`src/rtl/alu_exec_ctrl.sv`:
```
// Execute-stage ALU controller and datapath.
// Decodes alu_op/funct and produces single-cycle results. MULT/MULTU run as
// iterative shift-add over DATA_W cycles into internal HI/LO.
// Build option ALU_DIV_EN: when defined, DIV/DIVU run as an iterative restoring
// divider with the same latency. When undefined, they complete in one cycle and
// leave HI/LO untouched.
module alu_exec_ctrl #(
  parameter int DATA_W = 32,
  parameter int CNT_W  = $clog2(DATA_W)
) (
  input  logic              clk,
  input  logic              rst_n,
  input  logic              in_valid,
  output logic              in_ready,
  input  logic              flush,
  input  logic [1:0]        alu_op,
  input  logic [5:0]        funct,
  input  logic [DATA_W-1:0] op_a,
  input  logic [DATA_W-1:0] op_b,
  output logic [3:0]        operation,
  output logic              out_valid,
  output logic              out_wb,
  output logic [DATA_W-1:0] result
);

  localparam logic [1:0] ST_IDLE = 2'd0;
  localparam logic [1:0] ST_MUL  = 2'd1;
`ifdef ALU_DIV_EN
  localparam logic [1:0] ST_DIV  = 2'd2;
`endif

  localparam logic [3:0] OP_ADD  = 4'b0010;
  localparam logic [3:0] OP_SUB  = 4'b0110;
  localparam logic [3:0] OP_AND  = 4'b0000;
  localparam logic [3:0] OP_OR   = 4'b0001;
  localparam logic [3:0] OP_SLT  = 4'b0111;
  localparam logic [3:0] OP_NOR  = 4'b1100;
  localparam logic [3:0] OP_MUL  = 4'b1000;
  localparam logic [3:0] OP_DIV  = 4'b1001;
  localparam logic [3:0] OP_MFHI = 4'b1010;
  localparam logic [3:0] OP_MFLO = 4'b1011;

  // Unknown funct codes fall back to slt, matching the legacy decoder.
  function automatic logic [3:0] decode_op(input logic [1:0] aop, input logic [5:0] fn);
    logic [3:0] code;
    case (aop)
      2'b00:   code = OP_ADD;
      2'b01:   code = OP_SUB;
      2'b11:   code = OP_SLT;
      default: begin
        case (fn)
          6'b000000, 6'b100000: code = OP_ADD;
          6'b100010:            code = OP_SUB;
          6'b100100:            code = OP_AND;
          6'b100101:            code = OP_OR;
          6'b101010:            code = OP_SLT;
          6'b100111:            code = OP_NOR;
          6'b011000, 6'b011001: code = OP_MUL;
          6'b011010, 6'b011011: code = OP_DIV;
          6'b010000:            code = OP_MFHI;
          6'b010010:            code = OP_MFLO;
          default:              code = OP_SLT;
        endcase
      end
    endcase
    return code;
  endfunction

  function automatic logic [DATA_W-1:0] alu_calc(input logic [3:0] code,
                                                 input logic [DATA_W-1:0] a,
                                                 input logic [DATA_W-1:0] b,
                                                 input logic [DATA_W-1:0] hi_v,
                                                 input logic [DATA_W-1:0] lo_v);
    logic signed [DATA_W-1:0] sa;
    logic signed [DATA_W-1:0] sb;
    logic [DATA_W-1:0]        r;
    sa = signed'(a);
    sb = signed'(b);
    case (code)
      OP_ADD:  r = a + b;
      OP_SUB:  r = a - b;
      OP_AND:  r = a & b;
      OP_OR:   r = a | b;
      OP_NOR:  r = ~(a | b);
      OP_MFHI: r = hi_v;
      OP_MFLO: r = lo_v;
      default: r = {{(DATA_W-1){1'b0}}, (sa < sb)};
    endcase
    return r;
  endfunction

  // Magnitude for signed ops; unsigned ops pass the raw value through.
  function automatic logic [DATA_W-1:0] mag(input logic [DATA_W-1:0] v, input logic sgn);
    return (sgn && v[DATA_W-1]) ? (~v + 1'b1) : v;
  endfunction

  logic [1:0]          state;
  logic [CNT_W-1:0]    cnt;
  logic [DATA_W-1:0]   acc_hi;
  logic [DATA_W-1:0]   acc_lo;
  logic [DATA_W-1:0]   mcand;
  logic                sign_q;
  logic [DATA_W-1:0]   hi;
  logic [DATA_W-1:0]   lo;

  logic [3:0]          dec_op;
  logic                is_signed;
  logic                neg_a;
  logic                neg_b;
  logic [DATA_W:0]     mul_sum;
  logic [DATA_W-1:0]   mul_hi_nx;
  logic [DATA_W-1:0]   mul_lo_nx;
  logic [2*DATA_W-1:0] prod_raw;
  logic [2*DATA_W-1:0] prod;

  assign in_ready  = (state == ST_IDLE);
  assign dec_op    = decode_op(alu_op, funct);
  assign is_signed = ~funct[0];
  assign neg_a     = is_signed & op_a[DATA_W-1];
  assign neg_b     = is_signed & op_b[DATA_W-1];

  // One shift-add step: conditionally add multiplicand into the high half, then shift right.
  always_comb begin
    mul_sum   = {1'b0, acc_hi} + (acc_lo[0] ? {1'b0, mcand} : {(DATA_W+1){1'b0}});
    mul_hi_nx = mul_sum[DATA_W:1];
    mul_lo_nx = {mul_sum[0], acc_lo[DATA_W-1:1]};
    prod_raw  = {mul_hi_nx, mul_lo_nx};
    prod      = sign_q ? (~prod_raw + 1'b1) : prod_raw;
  end

`ifdef ALU_DIV_EN
  logic                sign_r;
  logic                div_zero;
  logic [DATA_W:0]     div_shift;
  logic [DATA_W:0]     div_diff;
  logic                div_ge;
  logic [DATA_W-1:0]   div_hi_nx;
  logic [DATA_W-1:0]   div_lo_nx;
  logic [DATA_W-1:0]   quo;
  logic [DATA_W-1:0]   rem;

  // One restoring step: shift next dividend bit into the remainder, subtract if it fits.
  always_comb begin
    div_shift = {acc_hi, acc_lo[DATA_W-1]};
    div_diff  = div_shift - {1'b0, mcand};
    div_ge    = (div_shift >= {1'b0, mcand});
    div_hi_nx = div_ge ? div_diff[DATA_W-1:0] : div_shift[DATA_W-1:0];
    div_lo_nx = {acc_lo[DATA_W-2:0], div_ge};
    quo       = sign_q ? (~div_lo_nx + 1'b1) : div_lo_nx;
    rem       = sign_r ? (~div_hi_nx + 1'b1) : div_hi_nx;
  end
`endif

  // Control FSM, iterative datapath and registered outputs.
  always_ff @(posedge clk or negedge rst_n) begin
    if (!rst_n) begin
      state     <= ST_IDLE;
      cnt       <= '0;
      acc_hi    <= '0;
      acc_lo    <= '0;
      mcand     <= '0;
      sign_q    <= 1'b0;
      hi        <= '0;
      lo        <= '0;
      operation <= 4'b0000;
      out_valid <= 1'b0;
      out_wb    <= 1'b0;
      result    <= '0;
`ifdef ALU_DIV_EN
      sign_r    <= 1'b0;
      div_zero  <= 1'b0;
`endif
    end else begin
      out_valid <= 1'b0;
      case (state)
        ST_IDLE: begin
          if (!flush && in_valid) begin
            operation <= dec_op;
            if (dec_op == OP_MUL) begin
              acc_hi <= '0;
              acc_lo <= mag(op_a, is_signed);
              mcand  <= mag(op_b, is_signed);
              sign_q <= neg_a ^ neg_b;
              cnt    <= CNT_W'(DATA_W-1);
              out_wb <= 1'b0;
              state  <= ST_MUL;
            end else if (dec_op == OP_DIV) begin
`ifdef ALU_DIV_EN
              acc_hi   <= (op_b == '0) ? op_a : '0;
              acc_lo   <= mag(op_a, is_signed);
              mcand    <= mag(op_b, is_signed);
              sign_q   <= neg_a ^ neg_b;
              sign_r   <= neg_a;
              div_zero <= (op_b == '0);
              cnt      <= CNT_W'(DATA_W-1);
              out_wb   <= 1'b0;
              state    <= ST_DIV;
`else
              result    <= lo;
              out_valid <= 1'b1;
              out_wb    <= 1'b0;
`endif
            end else begin
              result    <= alu_calc(dec_op, op_a, op_b, hi, lo);
              out_valid <= 1'b1;
              out_wb    <= 1'b1;
            end
          end
        end
        ST_MUL: begin
          if (flush) begin
            state <= ST_IDLE;
          end else begin
            acc_hi <= mul_hi_nx;
            acc_lo <= mul_lo_nx;
            cnt    <= cnt - CNT_W'(1);
            if (cnt == '0) begin
              hi        <= prod[2*DATA_W-1:DATA_W];
              lo        <= prod[DATA_W-1:0];
              result    <= prod[DATA_W-1:0];
              out_valid <= 1'b1;
              out_wb    <= 1'b0;
              state     <= ST_IDLE;
            end
          end
        end
`ifdef ALU_DIV_EN
        ST_DIV: begin
          if (flush) begin
            state <= ST_IDLE;
          end else begin
            if (!div_zero) begin
              acc_hi <= div_hi_nx;
              acc_lo <= div_lo_nx;
            end
            cnt <= cnt - CNT_W'(1);
            if (cnt == '0) begin
              hi        <= div_zero ? acc_hi : rem;
              lo        <= div_zero ? {DATA_W{1'b1}} : quo;
              result    <= div_zero ? {DATA_W{1'b1}} : quo;
              out_valid <= 1'b1;
              out_wb    <= 1'b0;
              state     <= ST_IDLE;
            end
          end
        end
`endif
        default: state <= ST_IDLE;
      endcase
    end
  end

endmodule

```
`config.mk`:
```
export PLATFORM = ihp-sg13g2
export DESIGN_NAME = alu_exec_ctrl
export DESIGN_NICKNAME = d
export VERILOG_FILES = /design/src/rtl/alu_exec_ctrl.sv
export SDC_FILE = /design/constraint.sdc
export NUM_CORES = 1
export LEC_CHECK = 0
export BUFFER_PORTS_ARGS = -buffer_cell sg13g2_buf_2
export CORE_MARGIN = 20
export CORE_UTILIZATION = 35
export CTS_CLUSTER_SIZE = 4
export DETAILED_ROUTE_END_ITERATION = 10
export GPL_ROUTABILITY_DRIVEN = 0
export PLACE_DENSITY = 0.55
export RECOVER_POWER = 25
export SLEW_MARGIN = 10
export SYNTH_ARGS = -nofsm -noshare
export SYNTH_HDL_FRONTEND = slang
export SYNTH_SLANG_ARGS = --single-unit
```
`constraint.sdc`:
```
create_clock -name clk -period 8.01 [get_ports clk]
set_input_delay 1.2015 -clock clk [delete_from_list [all_inputs] [get_ports clk]]
set_output_delay 1.2015 -clock clk [all_outputs]
set_load 0.1 [all_outputs]
```
=== After elaboration in Yosys (flattened, before gate mapping) ===
Memory sizes are Yosys's and may differ from the RTL's.
Cells that the tools add are included.

* Bits in registers: 206
* Bits in read-only memories: 256
* Input port bits: 76
* Output and inout port bits: 39
* Logic and storage cells: 105
* Memories kept: 1

* $add $sub $neg: 7
* $lt $le $gt $ge: 1
* Equal/unequal tests: 17
* Multiplexer cells: 40
* Bitwise logic cells: 11
* Reduce and logical (&&, ||, !) cells: 16

{| class="wikitable"
|+ Memories
! name !! words !! width !! rd ports !! clocked after memory_dff !! wr ports !! line !! source
|-
| (name not given) || 64 || 4 || 1 || 0 || 0 || 51 || <nowiki>case (fn)</nowiki>
|}

{| class="wikitable"
|+ Operators with widths
! kind !! number
|-
| 2-to-1 mux 32 bit || 14
|-
| one-hot mux 32 bit (7 select lines) || 1
|-
| one-hot mux 32 bit (2 select lines) || 3
|-
| inverter 32 bit || 3
|-
| adder 32 x 1 -> 32 bit, second input constant || 2
|-
| adder 64 x 1 -> 64 bit, second input constant || 1
|-
| 2-to-1 mux 64 bit || 1
|-
| inverter 64 bit || 1
|-
| adder 32 x 32 -> 33 bit || 1
|-
| adder 32 bit || 1
|-
| bitwise AND 32 bit || 1
|-
| < comparator 32 bit || 1
|-
| OR 32 bit || 1
|-
| subtractor 32 bit || 1
|-
| equality test 4 bit, second input constant || 5
|-
| 2-to-1 mux 5 bit || 3
|-
| one-hot mux 4 bit (3 select lines) || 1
|-
| one-hot mux 5 bit (2 select lines) || 1
|-
| 2-to-1 mux 1 bit || 9
|-
| AND reduction 3 bit || 3
|-
| 2-to-1 mux 2 bit || 4
|-
| AND reduction 4 bit || 2
|-
| != test 2 bit, second input constant || 3
|-
| zero test 5 bit || 1
|-
| 20 further kinds || 28
|}

=== Depth between registers and ports, before layout ===
Gate-level depths: netlist of run 1.

* Depth in word-level cells: 8
* Mapped depth: 23
* Depth with buffers taken out: 16

=== Worst setup path after synthesis of run 1 ===
Ideal clock, no wire load.

* Kind: input port to flip-flop
* From: in op_a[3]
* To: reg acc_lo[30]
* Library setup time: 0.126 ns
* Arrival time: 3.429 ns
* Required time: 7.884 ns
* Setup slack: 4.454 ns
* Stages on the path: 20
* Path buffers: 4
* Path through: buf_1 > or4_1 > buf_1 > nor4_1 > and4_1 > buf_1 > and4_1 > nand2_1 > or4_1 > or4_1 > buf_1 > nor3_1 > nand2b_1 > nor2_1 > nand2b_1 > o21ai_1 > xor2_1 > nor2_1 > a21oi_1 > o21ai_1

* Cells in the longest elaborated chain, start to end: 6

{| class="wikitable"
|+ RTL lines
! what !! line !! source
|-
| start, declared || 18 || <nowiki>input logic [DATA_W-1:0] op_a,</nowiki>
|-
| inverter 32 bit || 94 || <nowiki>return (sgn && v[DATA_W-1]) ? (~v + 1'b1) : v;</nowiki>
|-
| adder 32 x 1 -> 32 bit || 94 ||
|-
| 2-to-1 mux 32 bit || 94 ||
|-
| 2-to-1 mux 32 bit || 179 || <nowiki>if (dec_op == OP_MUL) begin</nowiki>
|-
| 2-to-1 mux 32 bit || 177 || <nowiki>if (!flush && in_valid) begin</nowiki>
|-
| one-hot mux 32 bit (2 select lines) || 175 || <nowiki>case (state)</nowiki>
|-
| end signal, assigned || 181 || <nowiki>acc_lo <= mag(op_a, is_signed);</nowiki>
|-
| end signal, assigned || 215 || <nowiki>acc_lo <= mul_lo_nx;</nowiki>
|-
| end, declared || 100 || <nowiki>logic [DATA_W-1:0] acc_lo;</nowiki>
|}

No other way between the ends. The select of a mux whose other input is x is not followed.
A chain may end at the register's enable or synchronous reset.

=== Worst setup path after layout of run 1 ===
* From: reg acc_lo[1]
* To: reg hi[31]

* Cells in the longest elaborated chain, start to end: 3

{| class="wikitable"
|+ RTL lines
! what !! line !! source
|-
| inverter 64 bit || 128 || <nowiki>prod = sign_q ? (~prod_raw + 1'b1) : prod_raw;</nowiki>
|-
| adder 64 x 1 -> 64 bit || 128 ||
|-
| 2-to-1 mux 64 bit || 128 ||
|-
| end signal, assigned || 218 || <nowiki>hi <= prod[2*DATA_W-1:DATA_W];</nowiki>
|-
| end, declared || 103 || <nowiki>logic [DATA_W-1:0] hi;</nowiki>
|}

No other way between the ends.

==> metrics.yaml, run 1 <==
sta:
  drv_fanout: 0
  worstMarginPinSlew_ps: 674
  report.final.slew_viol_count: 0
  finalHoldViolCount: 0
  clock_skew_ps: 12.3
  rsz0062_at_grt: "false"
  post-route-period-util_pct: 50.3
  slew_headroom_pct: 73.1
  tns_ps: 0
  timing.fmax_mhz: 248
  period_needed_ps: 4030
  setup_viol: 0
  fin_worst_hold_slack_ps: 278
power_and_ir_drop:
  p_sw_share_pct: 22.7
  combPwrFrac_pct: 13.7
  power.density_nw_per_um2: 99.0
  p_int_mw: 2.76
  seq_power_share_pct: 40.9
  peakVddDrop_mv: 2.95
  p_clk_share_pct: 45.3
  p_leak_nw: 3720
  power.net_switching_uw: 812
global_routing:
  antenna_found_initial: 0
  grt_pass1_wl_um: 132000
  grtUsageTotal_pct: 9.25
  grt_max_degree: 9
  grt_pass1_vias: 18500
  overflow: 0
clock_tree:
  cts_tree: "done"
  h-tree-depth: 3
  cts.sinks: 205
  cts_setup_buffers: 0
  ctsRootBufferMaster: "buf_16"
  ctsHoldBuffers: 0
  cts.clk_slew.worst_paths_ps: 20
  cts_buffer_depth: 3
  cts_made_buffers: 61
  cts-resized-gates: 0
  clkLatencyLatePin_ps: 290
worst_hold_path:
  min_path_cells: 2
  hold_path.class: "reg2reg"
  hold_start: "operation[2]"
  worstHoldEndpoint: "operation[2]"
logic_synthesis:
  synth_area_leaders: "dfrbpq_1 30%, o21ai_1 10%, buf_1 7.1%"
  syn-num-nets: 2741
  syn-instance-count: 2665
  avgSynthCellArea_um2: 12.4
  seq_area_frac_synth_pct: 30.3
  ys_types: 34
  syn_area_um2: 33100
  synth_top_area_share_pct: 30.3
  synth_seq_cells: 205
  synth_warnings: 1
  yosysTopAreaCell: "dfrbpq_1"
  synth_flop_cell: "dfrbpq_1"
detailed_routing:
  drc_errors: 0
  wire_per_inst_um: 32.0
  vias: 18500
  ant_nets: 0
  drt-initial-drc-count: 1073
  drt-total-wl_um: 87200
  dr.pass1.iters: 5
  via_per_inst: 6.78
layout:
  finalNetCount: 2799
  fin_util_pct: 38.9
  num-fill-cells: 6019
  diodes: 0
  syn2layout_area_growth_pct: 9.08
  stdcell_count: 2727
  drive_above_1_share_pct: 6.78
critical_path:
  cpMaxStageDelayCell: "o21ai_1"
  r2r_setup_slack_ps: 3980
  r2r-end: "hi[31]"
  required_ps: 8170
  start_kind: "flip-flop"
  cp_top_family: "simple AND/OR/NAND/NOR gates"
  critical_path_class: "reg2reg"
  cp_cell_sequence: "or4_1 -> nor4_2 -> nand3b_1 -> or2_1 -> or4_1 -> nor2_2 -> nand4_1 -> nor4_2 -> nand3_1 -> nor4_2 -> nand4_1 -> o21ai_1 -> a21o_2 -> nand4_1 -> a221oi_1 -> nand3_1"
  worstReg2RegStart: "acc_lo[1]"
  r2r_cells: 16
  cp.arrival_ps: 4190
  cp-end-kind: "flip-flop"
  cp_slowest_stage_delay_ps: 420
  path_max_fanout: 7
  worst-path-buf-inv: 0
placement:
  io_buffers: 114
  hpwl_um: 70600
  dp_cells: 2660
floorplanning:
  die_y_um: 348
  ios: 115
  die_area_um2: 121000
  tapCellCount: 0
  die_w_um: 348
  rows: 80
  coreArea_um2: 92900
  initial_core_util_pct: 35.7
run:
  cap_viol_max_count: 0
outcome:
  status: "completed"
[cell families (layout without fill, tap and decap cells)]
kind of cell    count (synthesis)  after routing  share of synthesized area, %
mux                            34             34                          1.86
flops                         205            205                          30.3
xor+xnor                      237            237                          10.4
buf+inv                       468            530                          9.98
simple gates                  971            971                          24.9
compound gates                750            750                          22.5
[metal layers]
metal | global-route usage, % | vias up | routed length [um]
Metal5 | 0 | - | 21
Metal4 | 0.230 | 6 | 3650
Metal3 | 16.0 | 518 | 41700
Metal2 | 21.3 | 8705 | 41800
Metal1 | - | 9255 | -
[synthesized netlist by cell type, types with 3 or more instances]
cell / instances
a221oi_1: 77
or2_1: 37
mux2_1: 34
a22oi_1: 40
buf_2: 18
xnor2_1: 148
nand4_1: 28
nor4_1: 21
and3_1: 16
nor2b_1: 42
nand2_1: 304
and4_1: 5
nand2b_1: 49
xor2_1: 89
and2_1: 36
nor4_2: 3
buf_4: 7
or4_1: 12
or3_1: 23
nand3b_1: 13
o21ai_1: 373
nand3_1: 95
buf_1: 326
dfrbpq_1: 205
a21oi_1: 214
nor3_1: 44
nor2_1: 240
inv_1: 115
a21o_1: 43
[per-stage QoR]
| stage | total power [mW] | setup WS (ps) | cell area, um2 |
|---|---|---|---|
| 6_report | 3.58 | 3980 | 36100 |
| 5_1_grt | 3.67 | 3680 | 36100 |
| 4_1_cts | 3.58 | 3990 | 36100 |
| 3_5_place_dp | 1.96 | 3890 | 33200 |
| 3_3_place_gp | 1.96 | 3960 | 33200 |
| 2_1_floorplan | 1.83 | 4450 | 33100 |
[how the worst max path moves through the flow]
stage,end,depth (start not counted),slack (ps),start
6_report,hi[31],16,3980,acc_lo[1]
5_1_grt,hi[31],16,3680,acc_lo[1]
4_1_cts,hi[31],16,3990,acc_lo[1]
3_5_place_dp,mcand[31],17,3890,op_b[1]
3_3_place_gp,mcand[31],17,3960,op_b[1]
2_1_floorplan,acc_lo[30],20,4450,op_a[3]
[power by group through the flow]
stage	Sequential (mW)	Combinational (mW)	Clock [mW]
5_1_grt	1.47	0.532	1.67
3_3_place_gp	1.47	0.486	0
4_1_cts	1.47	0.491	1.62
6_report	1.46	0.492	1.62
2_1_floorplan	1.59	0.241	0
3_5_place_dp	1.47	0.488	0
[worst min-delay path, cell delays in order (launching register included)]
cell      delay [ps]
dfrbpq_1         170
nand2_1           40
o21ai_1           40
[placed cells by master, fill, tap and decap left out, drive strengths merged]
| cell | instances |
|---|---|
| a221oi | 77 |
| nor3 | 46 |
| dfrbpq | 205 |
| nand4 | 28 |
| nor2 | 241 |
| a21oi | 216 |
| nor4 | 24 |
| nor2b | 42 |
| xnor2 | 148 |
| nand3b | 13 |
| and2 | 36 |
| nand2b | 49 |
| or2 | 37 |
| a22oi | 40 |
| o21ai | 373 |
| xor2 | 89 |
| and3 | 16 |
| or4 | 12 |
| and4 | 5 |
| nand3 | 95 |
| nand2 | 304 |
| inv | 117 |
| a21o | 44 |
| mux2 | 34 |
| or3 | 23 |
| buf | 413 |
[registers in the layout, summed over array words and instances (netlist names)]
name and cells:
cnt 5, hi 32, out_valid 1, acc_lo 32, state 1, mcand 32, result 32, lo 32
out_wb 1, operation 4, sign_q 1, acc_hi 32
[area by class of cell]
class	count	area (um2)	area share, %
Timing Repair Buffer	348	2730	7.54
Inverter	115	626	1.73
Clock inverter	2	12.7	0.0352
Clock buffer	65	2950	8.16
Multi-Input combinational cell	1992	19800	54.7
Sequential cell	205	10000	27.8
Power figures use the tool's default switching activity.
==> run 2, diff against run 1 <==
- clock period: 8.01 -> 3.8 ns (I/O delays scaled with it)
==> metrics.yaml, run 2 (same netlist as run 1, synthesis figures left out) <==
critical_path:
  cp_top_family: "simple AND/OR/NAND/NOR gates"
  start_kind: "flip-flop"
  required_ps: 3950  # -4220 ps
  cp.arrival_ps: 3710  # -480 ps
  cp_slowest_stage_delay_ps: 320  # -100 ps
  worst-path-buf-inv: 2  # +2
  cpMaxStageDelayCell: "or4_1"
  r2r_setup_slack_ps: 240  # -3740 ps
  critical_path_class: "reg2reg"
  cp-end-kind: "flip-flop"
  path_max_fanout: 7  # unchanged
  cp_cell_sequence: "or4_1 -> nor4_2 -> nand3b_1 -> or2_1 -> or4_1 -> nor2_2 -> nand4_1 -> buf_2 -> nor4_2 -> nand3_1 -> nor4_2 -> nand4_1 -> o21ai_1 -> buf_2 -> a21o_2 -> nand4_1 -> a221oi_1 -> nand3_1"
placement:
  io_buffers: 114  # unchanged
  dp_cells: 2690  # +1.1%
  hpwl_um: 72100  # +2.2%
  pre_cts_ws_ps: 166  # -3730 ps
sta:
  worstMarginPinSlew_ps: 650  # -23.2 ps
  fin_ws_ps: 237  # -3740 ps
  finalHoldViolCount: 0  # unchanged
  report.final.slew_viol_count: 0  # unchanged
  drv_fanout: 0  # unchanged
  post-route-period-util_pct: 93.8  # +43 points
  slew_headroom_pct: 74.1  # +0.92 points
  setup_viol: 0  # unchanged
  period_needed_ps: 3560  # -468 ps
  clock_skew_ps: 8.75  # -3.59 ps
  timing.fmax_mhz: 281  # +13%
clock_tree:
  cts-resized-gates: 0  # unchanged
  ctsRootBufferMaster: "buf_16"
  ctsHoldBuffers: 0  # unchanged
  cts_tree: "done"
  cts.clk_slew.worst_paths_ps: 20  # about the same
  cts_setup_buffers: 0  # unchanged
  cts.sinks: 205  # unchanged
  cts_made_buffers: 61  # unchanged
  cts_buffer_depth: 3  # unchanged
  h-tree-depth: 3  # unchanged
  clkLatencyLatePin_ps: 290  # about the same
detailed_routing:
  wl_metal2_um: 42500  # +1.6%
  drc_errors: 0  # unchanged
  ant_nets: 0  # unchanged
  wire_per_inst_um: 32.3  # +0.95%
  metal4_length_um: 3440  # -5.9%
  via_per_inst: 6.77  # about the same
  vias: 18700  # +1.1%
  dr.pass1.iters: 4  # -1
  drt-initial-drc-count: 1232  # +15%
  wl_metal3_um: 43200  # +3.4%
  drt-total-wl_um: 89100  # +2.2%
power_and_ir_drop:
  p_total_mw: 7.57  # +110%
  power.density_nw_per_um2: 208  # +110%
  p_clk_share_pct: 45.4  # about the same
  seq_power_share_pct: 40.8  # about the same
  p_int_mw: 5.83  # +110%
  power.net_switching_mw: 1.74  # +110%
  p_sw_share_pct: 22.9  # +0.25 points
  combPwrFrac_pct: 13.8  # about the same
  peakVddDrop_mv: 5.25  # +78%
  p_leak_nw: 3710  # -0.31%
outcome:
  status: "completed"
floorplanning:
  rows: 80  # unchanged
  die_y_um: 348  # unchanged
  coreArea_um2: 92900  # unchanged
  die_w_um: 348  # unchanged
  die_area_um2: 121000  # unchanged
  ios: 115  # unchanged
  tapCellCount: 0  # unchanged
  initial_core_util_pct: 35.7  # unchanged
global_routing:
  grt_pass1_wl_um: 134000  # +1.8%
  grt_max_degree: 9  # unchanged
  antenna_found_initial: 1  # +1
  overflow: 0  # unchanged
  metal3_usage_pct: 16.5  # +0.53 points
  grtUsageTotal_pct: 9.42  # +0.17 points
  grtUsagemetal2_pct: 21.4  # +0.049 points
  top_usage_layer: "Metal2"
  grt_pass1_vias: 18800  # +1.6%
  metal4_usage_pct: 0.282  # +0.052 points
layout:
  diodes: 0  # unchanged
  finalNetCount: 2832  # +1.2%
  drive_above_1_share_pct: 7.21  # +0.43 points
  stdcell_count: 2760  # +1.2%
  final_common_cell: "o21ai_1"
  mostFrequentLayoutCells: "373 x o21ai_1, 304 x nand2_1, 257 x buf_1"
  syn2layout_area_growth_pct: 9.90
run:
  cap_viol_max_count: 0  # unchanged
worst_hold_path:
  hold_path.class: "reg2reg"
-- run 2: changes by cell type in the layout (fill, tap and decap cells not counted), sizes merged --
cell / previous run / this run
buf: 413 / 446
-- run 2: path summary, 6_finish.rpt --
path | start | to | depth (start not counted)
setup / recovery | acc_lo[1] | hi[31] | 18
hold / removal | operation[0] | operation[0] | 2
setup reg to reg | acc_lo[1] | hi[31] | 18
hold reg to reg | operation[0] | operation[0] | 2
max in group asynchronous | rst_n | acc_lo[3] | 5
min in group asynchronous | rst_n | acc_lo[27] | 1
-- run 2: worst min-delay path, delay by kind of cell (launching register included) --
kind / cells / cell delay (ps)
AND/OR/NAND/NOR: 1 / 40
flip-flops: 1 / 170
AO/OA/AOI/OAI: 1 / 40
-- run 2: area by class of cell --
cell class,count,area (um2)
Multi-Input combinational cell,1992,19800
Timing Repair Buffer,381,3000
Inverter,115,626
Sequential cell,205,10000
Fill cell,6015,56500
Clock inverter,2,12.7
Clock buffer,65,2950
-- run 2: power groups by stage --
stage / clock (mW) / combinational [mW] / sequential (mW)
after detailed placement: 0 / 1.04 / 3.11
after CTS: 3.43 / 1.04 / 3.09
after global placement: 0 / 1.04 / 3.10
after floorplan: 0 / 0.507 / 3.35
after global routing: 3.53 / 1.13 / 3.09
final: 3.44 / 1.05 / 3.08
-- run 2: stage by stage --
stage / util, % / cell area (um2) / hold WS, ps / TNS [ps]
2_1_floorplan: - / 33100 / 260 / 0
3_3_place_gp: 36.0 / 33400 / 274 / 0
3_5_place_dp: 36.0 / 33400 / 278 / 0
4_1_cts: 39.2 / 36400 / 284 / 0
5_1_grt: 39.2 / 36400 / 294 / -4.49
6_report: 39.2 / 36400 / 282 / 0
-- run 2: layer usage --
layer | share of wire [%] | vias to the layer above
Metal5 | 0.040 | -
Metal4 | 3.9 | 10
Metal1 | - | 9316
Metal3 | 48 | 496
Metal2 | 48 | 8870
==> run 3, diff against run 2 <==
- CTS_BUF_LIST: unset -> sg13g2_buf_2 sg13g2_buf_4 sg13g2_buf_8
==> metrics.yaml, run 3 (same netlist as run 1, synthesis figures left out) <==
power_and_ir_drop:
  peakVddDrop_mv: 3.34  # -36%
  p_total_mw: 6.12  # -19%
  p_leak_nw: 3750  # +1.1%
  power.density_nw_per_um2: 175  # -16%
worst_hold_path:
  worstHoldEndpoint: "operation[3]"
  hold_path.class: "reg2reg"
  min_path_cells: 2  # unchanged
  hold_start: "operation[3]"
critical_path:
  r2r-end: "hi[31]"
  worst-path-buf-inv: 2  # unchanged
  worstReg2RegStart: "acc_lo[1]"
  r2r_cells: 18  # unchanged
  path_max_fanout: 7  # unchanged
  critical_path_class: "reg2reg"
  cpMaxStageDelayCell: "or4_1"
  cp_cell_sequence: "or4_1 -> nor4_2 -> nand3b_1 -> or2_1 -> or4_1 -> nor2_2 -> nand4_1 -> buf_2 -> nor4_2 -> nand3_1 -> nor4_2 -> nand4_1 -> o21ai_1 -> buf_2 -> a21o_2 -> nand4_1 -> a221oi_1 -> nand3_1"
  cp-end-kind: "flip-flop"
  start_kind: "flip-flop"
  setup.worst_path.start: "acc_lo[1]"
  cp_top_family: "simple AND/OR/NAND/NOR gates"
  required_ps: 3980  # +30 ps
  r2r_setup_slack_ps: 250  # about the same
  cp.arrival_ps: 3730  # +20 ps
  cp_slowest_stage_delay_ps: 320  # about the same
detailed_routing:
  metal4_length_um: 3050  # -11%
  wl_metal3_um: 43300  # +0.32%
  via_per_inst: 6.79  # +0.24%
  drt-initial-drc-count: 1253  # +1.7%
  drc_errors: 0  # unchanged
  dr.pass1.iters: 5  # +1
  wl_metal2_um: 42600  # +0.39%
  vias: 18700  # +0.24%
  drt-total-wl_um: 89000  # -0.12%
  wire_per_inst_um: 32.2  # -0.12%
  ant_nets: 0  # unchanged
sta:
  slew_headroom_pct: 74.5  # +0.39 points
  worstMarginPinSlew_ps: 641  # -9.78 ps
  post-route-period-util_pct: 93.5  # -0.29 points
  clock_skew_ps: 18.6  # +9.82 ps
  timing.fmax_mhz: 282  # +0.31%
  report.final.slew_viol_count: 0  # unchanged
  setup_viol: 0  # unchanged
  period_needed_ps: 3550  # -11.0 ps
  drv_fanout: 0  # unchanged
  finalHoldViolCount: 0  # unchanged
  fin_ws_ps: 248  # +11.0 ps
global_routing:
  grt_max_degree: 9  # unchanged
  grt_pass1_vias: 18700  # -0.29%
  antenna_found_initial: 1  # unchanged
  grt_pass1_wl_um: 134000  # -0.36%
  overflow: 0  # unchanged
  grtUsageTotal_pct: 9.40  # -0.023 points
placement:
  io_buffers: 114  # unchanged
  hpwl_um: 72100  # unchanged
  placed_area_um2: 33400  # unchanged
  pre_cts_ws_ps: 166  # unchanged
floorplanning:
  coreArea_um2: 92900  # unchanged
  rows: 80  # unchanged
  initial_core_util_pct: 35.7  # unchanged
  die_area_um2: 121000  # unchanged
  ios: 115  # unchanged
  die_y_um: 348  # unchanged
  tapCellCount: 0  # unchanged
  die_w_um: 348  # unchanged
layout:
  design_area_um2: 35000  # -3.9%
  syn2layout_area_growth_pct: 5.63
  drive_above_1_share_pct: 7.21  # unchanged
  final_common_cell: "o21ai_1"
  num-fill-cells: 6145  # +2.2%
  mostFrequentLayoutCells: "373 x o21ai_1, 304 x nand2_1, 257 x buf_1"
  diodes: 0  # unchanged
  finalNetCount: 2832  # unchanged
clock_tree:
  ctsHoldBuffers: 0  # unchanged
  cts.clk_slew.worst_paths_ps: 20  # about the same
  cts_buffer_depth: 3  # unchanged
  ctsRootBufferMaster: "buf_8"
  cts-resized-gates: 0  # unchanged
  cts_tree: "done"
  cts.sinks: 205  # unchanged
  h-tree-depth: 3  # unchanged
  cts_made_buffers: 61  # unchanged
  clkLatencyLatePin_ps: 330  # +40 ps
run:
  cap_viol_max_count: 0  # unchanged
outcome:
  status: "completed"
run 3: cell types whose count changed in the layout (fill, tap and decap cells not counted):
cell,delta
buf_8,+65
buf_16,-65
run 3: routing by layer:
metal   part of all wire, %  vias up  GRT usage (%)
Metal5                0.015        -              0
Metal3                   49      470           16.5
Metal2                   48     8936           21.3
Metal4                  3.4        4          0.223
Metal1                    -     9326              -
run 3: layout make-up:
class / instances / area [um2] / area share [%]
Clock buffer: 65 / 1530 / 4.38
Timing Repair Buffer: 381 / 3000 / 8.56
Clock inverter: 2 / 12.7 / 0.0363
Sequential cell: 205 / 10000 / 28.7
Inverter: 115 / 626 / 1.79
Multi-Input combinational cell: 1992 / 19800 / 56.5
run 3: what timing repair did:
item	in CTS	in global routing
setup buffers	0	3
endpoints found under the hold margin	0	0
setup endpoints to repair	0	2
run 3: worst min-delay path: cells and delay by family (launching register included):
family	cells	cell delay (ps)
DFF	1	170
and+or+nand+nor	1	40
AOI/OAI and AO/OA	1	40
run 3: where the power goes:
group          total [mW]  switching [mW]  internal, mW
registers            3.08          0.0461          3.04
logic                1.05           0.735         0.312
clock network        1.99           0.734          1.25
run 3: how the worst max path moves through the flow:
stage | to | cells after the start
global route | hi[31] | 18
detailed placement | hi[31] | 16
floorplan | hi[31] | 22
CTS | hi[31] | 16
global placement | hi[31] | 16
finish | hi[31] | 18
run 3: metrics by stage:
step           setup TNS, ps  cells  util [%]  hold WS (ps)
3_5_place_dp               0   2690      36.0           278
2_1_floorplan              0   2665         -           260
4_1_cts                    0   2757      37.6           285
5_1_grt                -9.16   2760      37.7           296
3_3_place_gp               0   2690      36.0           274
6_report                   0   2760      37.7           282
